File: src/rtl/card_deck_loader.sv
// card_deck_loader: builds a shuffled pair deck in the card memory.
//   Pass 1 (CLEAR) writes EMPTY_VAL to the unused tail addresses NUM_CARDS..MEM_DEPTH-1.
//   Pass 2 (DRAW/PROBE) places cards 0..NUM_CARDS-1 with value k>>1.
//   Each card starts at an LFSR-chosen slot and probes linearly to the next free slot.
// Ports:
//   clock        - system clock, all logic on posedge
//   reset_n      - synchronous active-low reset
//   start        - one-cycle request to build a deck; accepted in IDLE only
//   busy         - high from the cycle after start is accepted until done
//   done         - one-cycle completion pulse
//   wr_en        - memory write strobe, valid for one cycle per write
//   wr_addr      - memory write address
//   wr_data      - memory write data
//   cards_placed - grid cards written so far in the current run
module card_deck_loader #(
  parameter int unsigned        NUM_CARDS = 36,
  parameter int unsigned        MEM_DEPTH = 64,
  parameter int unsigned        ADDR_W    = 6,
  parameter int unsigned        DATA_W    = 5,
  parameter logic [DATA_W-1:0]  EMPTY_VAL = 5'h1F,
  parameter logic [15:0]        LFSR_SEED = 16'hACE1,
  parameter bit                 RANDOMIZE = 1'b1
) (
  input  logic              clock,
  input  logic              reset_n,
  input  logic              start,
  output logic              busy,
  output logic              done,
  output logic              wr_en,
  output logic [ADDR_W-1:0] wr_addr,
  output logic [DATA_W-1:0] wr_data,
  output logic [5:0]        cards_placed
);

  localparam int unsigned LFSR_W = 16;
  localparam int unsigned CNT_W  = 6;
  // With a full grid there is no tail to clear, so the CLEAR pass is skipped.
  localparam bit HAS_TAIL = (NUM_CARDS < MEM_DEPTH);

  typedef enum logic [2:0] {
    IDLE  = 3'd0,
    CLEAR = 3'd1,
    DRAW  = 3'd2,
    PROBE = 3'd3,
    DONE  = 3'd4
  } state_t;

  state_t                 state;
  logic [LFSR_W-1:0]      lfsr;
  logic                   lfsr_fb;
  logic [NUM_CARDS-1:0]   occ;
  logic [ADDR_W-1:0]      clear_ptr;
  logic [ADDR_W-1:0]      probe_ptr;
  logic [ADDR_W-1:0]      rand_slot;
  logic [ADDR_W-1:0]      draw_slot;
  logic [ADDR_W-1:0]      probe_next;
  logic [DATA_W-1:0]      card_val;
  logic                   last_card;
  logic                   last_clear;

  // Fibonacci feedback for taps 16,14,13,11.
  assign lfsr_fb = lfsr[15] ^ lfsr[13] ^ lfsr[12] ^ lfsr[10];

  // Starting slot for the current card; a single subtraction folds 36..63 onto 0..27.
  always_comb begin
    rand_slot = lfsr[ADDR_W-1:0];
    if (rand_slot >= ADDR_W'(NUM_CARDS)) begin
      rand_slot = rand_slot - ADDR_W'(NUM_CARDS);
    end
    draw_slot = RANDOMIZE ? rand_slot : ADDR_W'(cards_placed);
  end

  // Linear probe step, wrapping at the end of the grid.
  assign probe_next = (probe_ptr == ADDR_W'(NUM_CARDS - 1)) ? '0
                                                            : probe_ptr + ADDR_W'(1);

  // Two consecutive cards share a value, giving NUM_CARDS/2 pairs.
  assign card_val   = DATA_W'(cards_placed >> 1);
  assign last_card  = (cards_placed == CNT_W'(NUM_CARDS - 1));
  assign last_clear = (clear_ptr == ADDR_W'(MEM_DEPTH - 1));

  // Control FSM; every output is a register. A write is registered in the cycle
  // that decides it and therefore presented to the memory in the following cycle.
  always_ff @(posedge clock) begin
    if (!reset_n) begin
      state        <= IDLE;
      lfsr         <= LFSR_SEED;
      occ          <= '0;
      clear_ptr    <= '0;
      probe_ptr    <= '0;
      busy         <= 1'b0;
      done         <= 1'b0;
      wr_en        <= 1'b0;
      wr_addr      <= '0;
      wr_data      <= '0;
      cards_placed <= '0;
    end else begin
      // Free-running so the player's start timing perturbs the shuffle.
      lfsr  <= {lfsr[LFSR_W-2:0], lfsr_fb};
      wr_en <= 1'b0;
      done  <= 1'b0;

      case (state)
        IDLE: begin
          if (start) begin
            busy         <= 1'b1;
            occ          <= '0;
            cards_placed <= '0;
            if (HAS_TAIL) begin
              // First tail write goes out in the first CLEAR cycle.
              state     <= CLEAR;
              clear_ptr <= ADDR_W'(NUM_CARDS);
              wr_en     <= 1'b1;
              wr_addr   <= ADDR_W'(NUM_CARDS);
              wr_data   <= EMPTY_VAL;
            end else begin
              state <= DRAW;
            end
          end
        end

        CLEAR: begin
          // The write for clear_ptr is on the bus now; queue the next one.
          if (last_clear) begin
            state <= DRAW;
          end else begin
            clear_ptr <= clear_ptr + ADDR_W'(1);
            wr_en     <= 1'b1;
            wr_addr   <= clear_ptr + ADDR_W'(1);
            wr_data   <= EMPTY_VAL;
          end
        end

        DRAW: begin
          probe_ptr <= draw_slot;
          state     <= PROBE;
        end

        PROBE: begin
          if (occ[probe_ptr]) begin
            probe_ptr <= probe_next;
          end else begin
            occ[probe_ptr] <= 1'b1;
            wr_en          <= 1'b1;
            wr_addr        <= probe_ptr;
            wr_data        <= card_val;
            cards_placed   <= cards_placed + CNT_W'(1);
            if (last_card) begin
              state <= DONE;
              busy  <= 1'b0;
              done  <= 1'b1;
            end else begin
              state <= DRAW;
            end
          end
        end

        DONE: begin
          // done was registered on entry; the default above drops it again.
          state <= IDLE;
        end

        default: begin
          state <= IDLE;
          busy  <= 1'b0;
        end
      endcase
    end
  end

endmodule
File: config.mk
export PLATFORM = ihp-sg13g2
export DESIGN_NAME = card_deck_loader
export DESIGN_NICKNAME = d
export VERILOG_FILES = /design/src/rtl/card_deck_loader.sv
export SDC_FILE = /design/constraint.sdc
export NUM_CORES = 1
export LEC_CHECK = 0
export ABC_CLOCK_PERIOD_IN_PS = 2680
export BUFFER_PORTS_ARGS = -buffer_cell sg13g2_buf_2
export CAP_MARGIN = 20
export CORE_UTILIZATION = 65
export CTS_CLUSTER_DIAMETER = 80
export CTS_CLUSTER_SIZE = 8
export DETAILED_ROUTE_END_ITERATION = 8
export PLACE_DENSITY = 0.87
export SETUP_SLACK_MARGIN = 0.3
export SLEW_MARGIN = 10
export SYNTH_ARGS = -nofsm -noshare
export SYNTH_HDL_FRONTEND = slang
export SYNTH_SLANG_ARGS = --single-unit
export TNS_END_PERCENT = 10
File: constraint.sdc
create_clock -name clock -period 2.68 [get_ports clock]
set_clock_uncertainty 0.05 [all_clocks]
set_input_delay 0.536 -clock clock [delete_from_list [all_inputs] [get_ports clock]]
set_output_delay 0.536 -clock clock [all_outputs]
set_load 0.01 [all_outputs]
==> results of run 1 <==
-- cells in the mapped netlist (all sizes together), types with 2 or more instances --
library cell | count | area [sq um]
nor2b | 6 | 54.4
mux2 | 14 | 254
and2 | 23 | 209
and3 | 7 | 88.9
a22oi | 4 | 43.4
nor3 | 16 | 152
nand3 | 41 | 372
a21oi | 51 | 468
o21ai | 30 | 272
xor2 | 4 | 58.1
mux4 | 7 | 267
nand2 | 44 | 323
a221oi | 7 | 102
nand3b | 3 | 38.1
buf | 51 | 559
inv | 44 | 243
nand2b | 18 | 163
and4 | 4 | 58.1
xnor2 | 5 | 72.6
a21o | 12 | 152
or2 | 2 | 18.1
dfrbpq | 87 | 4260
nand4 | 10 | 109
nor4 | 4 | 54.4
nor2 | 61 | 443
-- through the flow --
step                      utilization (%)  setup slack [ns]  power (uW)
after floorplan                         -              1.16        2140
after global placement               71.8             0.642        2190
after detailed placement             71.8             0.460        2200
after CTS                            75.2             0.387        2990
after global routing                 75.4             0.378        3100
final                                75.4             0.561        2990
-- per-layer routing --
metal   wire [microns]  GRT usage (%)
Metal5               4              0
Metal4             788         0.0986
Metal3            6420           13.6
Metal2            8160           25.1
-- cells by family (layout without fill, tap and decap cells) --
logic type / after synthesis / after routing / share of synthesized area (%)
compound gates: 104 / 104 / 11.7
xor+xnor: 9 / 9 / 1.48
buf+inv: 95 / 142 / 9.06
flops: 87 / 87 / 48.1
mux: 21 / 21 / 5.88
other cells: 1 / 87 / 0.0820
simple gates: 240 / 240 / 23.7
-- path summary, 6_finish.rpt --
kind                 from      end  slack [ns]  cells past startpoint
min reg2reg       lfsr[7]  lfsr[8]        0.21                      1
max reg2reg  probe_ptr[1]  occ[15]        0.56                      9
max          probe_ptr[1]  occ[15]        0.56                      9
min               lfsr[7]  lfsr[8]        0.21                      1
-- cell type report --
cell class / count / area [sq um] / share of cell area (%)
clock buffer: 17 / 392 / 3.95
clock inverter: 9 / 49.0 / 0.493
inverter: 44 / 243 / 2.45
multi-input combinational: 374 / 3780 / 38.1
sequential: 87 / 4260 / 42.9
tie: 87 / 631 / 6.36
timing repair buffer: 72 / 566 / 5.70
-- state kept, by name (all words and copies together) (netlist names) --
register / flops
state: 3
lfsr: 16
done: 1
occ: 36
clear_ptr: 6
busy: 1
probe_ptr: 6
wr_addr: 6
wr_data: 5
cards_placed: 6
wr_en: 1
-- power by group through the flow --
stage          registers (uW)  clock network, uW  logic [uW]
6_report                 1850                795         344
5_1_grt                  1860                864         380
4_1_cts                  1850                808         335
3_5_place_dp             1870                  0         333
3_3_place_gp             1870                  0         324
2_1_floorplan            1860                  0         285
-- critical path, cell delays in order (launching register included) --
cell      delay (ns)
dfrbpq_1        0.25
buf_1           0.19
buf_1           0.19
mux4_1          0.17
a22oi_1         0.10
o21ai_1         0.10
a221oi_1        0.17
buf_2           0.14
nand4_1         0.41
o21ai_1         0.20
==> results.json, run 1 <==
{
  "outcome": "finished, violations left",
  "violations": "fanout limit",
  "grt_pass1_wl_microns": 25400,
  "port_buffers": 22,
  "grt_max_degree": 17,
  "first_iter_violations": 301,
  "ys_ff_latch": 87,
  "hold_class": "reg -> reg",
  "hpwlAfterDp_microns": 11600,
  "dieArea_sq_um": 23000,
  "fin_nets": 686,
  "finalMaxSlewViolations": 0,
  "synth_cells": 557,
  "wire_per_inst_microns": 22.3,
  "fanout_violations": 1,
  "finalHoldViolCount": 0,
  "setup_tns_ns": 0,
  "power_frac_comb_pct": 11.5,
  "powerDensity_nw_per_um2": 301,
  "drtAntennaViolNets": 0,
  "max_freq_ghz": 0.472,
  "drive_above_1_share_pct": 6.81,
  "coreArea_sq_um": 13200,
  "p_int_uw": 2420,
  "ir_drop_v": 0.00389,
  "cts_resized": 0,
  "clkLatencyLatePin_ns": 0.34,
  "worstMarginPinSlew_ns": 0.453,
  "drc": 0,
  "clk_pin_slew_ns": 0.04,
  "clock-root-buffer": "buf_4",
  "start_util_pct": 67.2,
  "cts_hold_buf": 0,
  "gp_congestion": 0.464,
  "finalHoldWorstSlack_ns": 0.214,
  "diodes": 0,
  "fill_cells": 583,
  "synth-seq-area-share_pct": 48.1,
  "grt_usage_pct": 9.36,
  "synth-main-ff-cell": "dfrbpq_1",
  "ios": 23,
  "worst_setup_path_end_kind": "flop",
  "h-tree-depth": 4,
  "fp-row-count": 30,
  "drv_cap": 0,
  "syn2layout_area_growth_pct": 12.1,
  "crit_path_max_fanout": 8,
  "layout.cells.non_filler": 690,
  "postCtsSetupBuffers": 0,
  "num_tap_cells": 0,
  "finalCritPeriodShare_pct": 79.1,
  "p_clk_share_pct": 26.6,
  "critical_path_class": "reg -> reg",
  "die_w_microns": 152,
  "dp.cells": 661,
  "synth-warning-count": 1,
  "rsz0062_at_grt": "false",
  "switching_power_uw": 568,
  "avgSynthCellArea_sq_um": 15.9,
  "vias_per_cell": 6.00,
  "cts-buffers-inserted": 17,
  "p_leak_uw": 0.252,
  "postLayoutCellArea_sq_um": 9930,
  "dpl_cell_area_sq_um": 9460,
  "final_cell_mix": "87 x dfrbpq_1, 87 x tiehi, 61 x nor2_1",
  "cts_tree": "done",
  "required_ns": 2.81,
  "relSlewSlack_pct": 81.9,
  "cts_buffer_depth": 2,
  "fp.dieH_microns": 152,
  "netlist_area_sq_um": 8860,
  "clock_sinks": 87,
  "vias": 4138,
  "antenna_found_initial": 0,
  "firstDrtPassIters": 5,
  "pwr-share-seq_pct": 61.9,
  "arrival_ns": 2.25,
  "wl_microns": 15400,
  "fin_crit_ns": 2.12,
  "worstSetupStartpointType": "flop",
  "finalSetupViolations": 0,
  "overflow": 0,
  "switching_share_pct": 19.0,
  "grt_pass1_vias": 4037,
  "yosysUniqueCellTypes": 36
}
Power figures use the tool's default switching activity.
==> inputs of run 2 (changes only) <==
- ABC_CLOCK_PERIOD_IN_PS: 2680 -> 1800
- CORE_UTILIZATION: 65 -> 55
- PLACE_DENSITY: 0.87 -> 0.78
- clock period: 2.68 -> 1.8 ns (I/O delays scaled with it)
==> run 2 against run 1 <==
  * Worst hold slack about the same
  * Clock-buffer cell count unchanged
  * First-iteration DRC count down 31%
  * Non-clock buffer count up 22
  * Maximum frequency up 25%
  * Sequential share of layout area down 1.8 points
  * The flow still finishes with violations (fanout limit)
  * Worst setup slack worse by 0.45 ns
  * Largest power group unchanged
  * Utilization down 9.6 points
  * Register-to-register slack worse by 0.45 ns
  * Sequential power up 49%
  * Critical endpoint is now cards_placed[2]
  * Final cell count up 3.2%
==> results.json, run 2 (synthesis gave the netlist of run 1 again) <==
{
  "max_freq_ghz": 0.592,
  "fp.dieH_microns": 162,
  "diodes": 0,
  "r2r_start": "probe_ptr[0]",
  "final_common_cell": "tiehi",
  "seq_area_sq_um": 4270,
  "cts_tree": "done",
  "syn2layout_area_growth_pct": 17.0,
  "final_cell_mix": "87 x tiehi, 85 x dfrbpq_1, 61 x nor2_1",
  "p_leak_uw": 0.386,
  "switching_share_pct": 19.2,
  "ir_drop_v": 0.0125,
  "die_w_microns": 162,
  "drive_above_1_share_pct": 10.4,
  "relSlewSlack_pct": 84.2,
  "cts-buffers-inserted": 17,
  "ios": 23,
  "hold_start": "lfsr[8]",
  "grt_pass1_vias": 4096,
  "reg.largest.list": "occ (36), lfsr (16)",
  "powerDensity_nw_per_um2": 439,
  "finalHoldViolCount": 0,
  "grt_max_degree": 17,
  "hpwlAfterDp_microns": 11900,
  "h-tree-depth": 4,
  "arrival_ns": 1.86,
  "p_clk_share_pct": 26.3,
  "required_ns": 1.97,
  "gp_congestion": 0.472,
  "finalCritPeriodShare_pct": 93.8,
  "overflow": 0,
  "grt_usage_pct": 8.48,
  "largest_register_ff_count": 36,
  "p_int_uw": 3670,
  "worstMarginPinSlew_ns": 0.395,
  "dieArea_sq_um": 26200,
  "min_to": "lfsr[9]",
  "antenna_found_initial": 0,
  "fanout_violations": 1,
  "outcome": "finished, violations left",
  "clock_sinks": 87,
  "firstDrtPassIters": 4,
  "grt_pass1_wl_microns": 25900,
  "violations": "fanout limit",
  "wl_microns": 15800,
  "dp.cells": 673,
  "coreArea_sq_um": 15700,
  "cts_buffer_depth": 2,
  "fill_cells": 804,
  "hold-path-cell-count": 1,
  "reg2reg_slack_ns": 0.11,
  "critical_path_class": "reg -> reg",
  "start_util_pct": 56.2,
  "regMostFlops": "occ",
  "drtAntennaViolNets": 0,
  "multi_input_area_sq_um": 3820,
  "worst_setup_path_end_kind": "flop",
  "first_iter_violations": 207,
  "finalSetupViolations": 0,
  "clkLatencyLatePin_ns": 0.34,
  "power_frac_comb_pct": 13.2,
  "clk_pin_slew_ns": 0.04,
  "worstSetupStartpointType": "flop",
  "rsz0062_at_grt": "true",
  "finalHoldWorstSlack_ns": 0.214,
  "finalMaxSlewViolations": 0,
  "drv_cap": 0,
  "fin_nets": 708,
  "wire_per_inst_microns": 22.2,
  "hold_class": "reg -> reg",
  "num_tap_cells": 0,
  "port_buffers": 22,
  "fin_crit_ns": 1.69,
  "crit_path_max_fanout": 8,
  "rr_endpoint": "cards_placed[2]",
  "fp-row-count": 33,
  "pwr-share-seq_pct": 60.5,
  "vias_per_cell": 5.82,
  "switching_power_uw": 874,
  "clock-root-buffer": "buf_4",
  "vias": 4144,
  "drc": 0,
  "layout.cells.non_filler": 712,
  "reg2regPathDepth": 10
}
-- run 2: cell count changes in the layout (fill, tap and decap cells not counted), sizes merged --
cell / previous run / this run
buf: 89 / 111
-- run 2: how the worst max path moves through the flow --
stage                     slack, ns          from              end  cells after the start
after floorplan                0.31  probe_ptr[0]     probe_ptr[2]                     10
final                          0.11  probe_ptr[0]  cards_placed[2]                     10
after global placement         0.05  probe_ptr[1]          occ[31]                      9
after detailed placement       0.06  probe_ptr[0]           occ[1]                      9
after CTS                      0.13  probe_ptr[0]  cards_placed[0]                      9
after global routing          -0.01  probe_ptr[0]  cards_placed[0]                      9
-- run 2: power groups by stage --
stage | clock, uW | combinational [uW] | sequential [uW]
6_report | 1190 | 599 | 2750
5_1_grt | 1300 | 653 | 2760
4_1_cts | 1210 | 581 | 2750
3_5_place_dp | 0 | 526 | 2780
3_3_place_gp | 0 | 515 | 2780
2_1_floorplan | 0 | 424 | 2770
-- run 2: critical path, cell delays in order (launching register included) --
cell and delay [ns]:
dfrbpq_2 0.20, buf_8 0.09, mux4_1 0.22, a22oi_1 0.10
o21ai_1 0.10, a221oi_1 0.25, buf_4 0.20, buf_16 0.09
nand2_2 0.05, buf_1 0.08, mux2_1 0.13
-- run 2: layout make-up --
class	instances	area share [%]
clock buffer	17	3.78
sequential	87	41.2
timing repair buffer	94	9.30
clock inverter	9	0.473
inverter	44	2.35
tie	87	6.09
multi-input combinational	374	36.8
-- run 2: what timing repair did --
| action | CTS | global route |
|---|---|---|
| pin swaps | 10 | 7 |
| resized for setup | 25 | 6 |
| hold buffers | 0 | 0 |
| setup buffers | 9 | 4 |
| endpoints found under the setup margin | 66 | 71 |
-- run 2: per-stage QoR --
step	setup WS, ns	util (%)	area [sq um]	TNS, ns	total power, uW
finish	0.111	65.8	10400	0	4550
global route	-0.0123	65.8	10400	-0.0340	4720
CTS	0.128	65.4	10300	0	4550
detailed placement	0.0626	61.0	9610	0	3300
global placement	0.0461	61.0	9610	0	3290
floorplan	0.305	-	9480	0	3190
-- run 2: layer usage --
| layer | share of wire (%) | wire, microns | vias to the layer above | GRT usage (%) |
|---|---|---|---|---|
| Metal3 | 43 | 6720 | 154 | 12.5 |
| Metal2 | 52 | 8230 | 1823 | 22.5 |
| Metal1 | - | - | 2165 | - |
| Metal4 | 5.2 | 815 | 2 | 0.104 |
| Metal5 | 0.038 | 6 | - | 0 |
==> inputs of run 3 (changes only) <==
- CORE_UTILIZATION: 55 -> 45
- PLACE_DENSITY: 0.78 -> 0.65
==> run 3 against run 2 <==
  * The run still ends with fanout limit unresolved
  * Final area grew 2.6%
  * Final cell count down 0.84%
  * Utilization down 9.8 points
  * Total power grew 17%
  * Non-clock buffer count down 6
  * Routed wire length up 0.48%
  * Via count down 1.6%
  * Die area is 17% higher
  * Critical endpoint is now wr_addr[2]
==> results.json, run 3 (synthesis gave the netlist of run 1 again) <==
{
  "regMostFlops": "occ",
  "clock-root-buffer": "buf_8",
  "reg.largest.list": "occ (36), lfsr (16)",
  "cts-buffers-inserted": 17,
  "p_leak_uw": 0.578,
  "dp.cells": 673,
  "fin_crit_ns": 1.62,
  "dpl_cell_area_sq_um": 9630,
  "clk_pin_slew_ns": 0.03,
  "cts_tree": "done",
  "fin_nets": 702,
  "h-tree-depth": 4,
  "gp_congestion": 0.442,
  "cts_buffer_depth": 2,
  "firstDrtPassIters": 4,
  "antenna_found_initial": 0,
  "port_buffers": 22,
  "hpwlAfterDp_microns": 11900,
  "largest_register_ff_count": 36,
  "drive_above_1_share_pct": 10.5,
  "postLayoutCellArea_sq_um": 10600,
  "fp.dieH_microns": 175,
  "crit_path_max_fanout": 6,
  "cts_hold_buf": 0,
  "grt_usage_pct": 7.32,
  "required_ns": 1.92,
  "coreArea_sq_um": 19000,
  "start_util_pct": 46.6,
  "overflow": 0,
  "relSlewSlack_pct": 83.9,
  "wl_microns": 15900,
  "finalSetupViolations": 0,
  "ios": 23,
  "arrival_ns": 1.74,
  "hold_class": "reg -> reg",
  "final_util_pct": 55.9,
  "reg2regPathDepth": 9,
  "finalCritPeriodShare_pct": 89.8,
  "setup_tns_ns": 0,
  "syn2layout_area_growth_pct": 20.1,
  "vias": 4077,
  "max_freq_ghz": 0.619,
  "critical_path_class": "reg -> reg",
  "drc": 0,
  "worstMarginPinSlew_ns": 0.403,
  "die_w_microns": 175,
  "grt_max_degree": 17,
  "fanout_violations": 1,
  "clkLatencyLatePin_ns": 0.29,
  "worst_setup_path_end_kind": "flop",
  "powerDensity_nw_per_um2": 500,
  "final_cell_mix": "87 x tiehi, 85 x dfrbpq_1, 61 x nor2_1",
  "layout.cells.non_filler": 706,
  "rsz0062_at_grt": "true",
  "num_tap_cells": 0,
  "hold-path-cell-count": 1,
  "fp-row-count": 36,
  "finalHoldViolCount": 0,
  "finalHoldWorstSlack_ns": 0.213,
  "clock_sinks": 87,
  "grt_pass1_vias": 4120,
  "diodes": 0,
  "drv_cap": 0,
  "finalMaxSlewViolations": 0,
  "violations": "fanout limit",
  "final_common_cell": "tiehi",
  "ir_drop_v": 0.0299,
  "worstSetupStartpointType": "flop",
  "drtAntennaViolNets": 0,
  "dieArea_sq_um": 30700,
  "wire_per_inst_microns": 22.5,
  "first_iter_violations": 235,
  "grt_pass1_wl_microns": 26300,
  "vias_per_cell": 5.77,
  "outcome": "finished, violations left"
}
run 3: cell count changes in the layout (fill, tap and decap cells not counted), sizes merged:
| cell | change |
|---|---|
| buf | -6 |
run 3: cell type report:
type,count,area [sq um]
fillers,1058,8370
inverters,44,243
flip-flops and latches,87,4270
tie cells,87,631
clock buffers,17,749
repair buffers,88,880
clock inverters,9,49.0
multi-input cells,374,3820
run 3: path summary, 6_finish.rpt:
check             slack (ns)         end          from
setup reg to reg        0.18  wr_addr[2]  probe_ptr[0]
hold / removal          0.21     lfsr[7]       lfsr[6]
setup / recovery        0.18  wr_addr[2]  probe_ptr[0]
hold reg to reg         0.21     lfsr[7]       lfsr[6]
run 3: critical path, stage by stage, from the launching register on:
cell and delay [ns]:
dfrbpq_2 0.20, buf_8 0.09, mux4_1 0.22, a22oi_1 0.10
o21ai_1 0.09, a221oi_1 0.20, buf_2 0.15, buf_8 0.09
a21oi_2 0.13, mux2_1 0.18
run 3: timing repair:
action | in CTS | in global routing
setup buffers | 6 | 1
endpoints found under the setup margin | 63 | 65
gates resized for setup | 17 | 7
pin swaps | 16 | 6
run 3: through the flow:
step           power (uW)  setup WS, ns
4_1_cts              5340         0.195
5_1_grt              5500        0.0985
6_report             5310         0.184
3_3_place_gp         3300        0.0756
3_5_place_dp         3320        0.0677
2_1_floorplan        3190         0.305
run 3: power breakdown:
| part | internal (uW) | switching, uW |
|---|---|---|
| registers | 2720 | 45.4 |
| clock network | 1340 | 623 |
| logic | 265 | 319 |
| total | 4320 | 988 |
run 3: layer usage:
layer	wire, microns	GRT usage (%)	up-vias
Metal3	6980	11.4	92
Metal4	582	0.0590	0
Metal1	-	-	2148
Metal5	0	0	-
Metal2	8290	18.6	1837
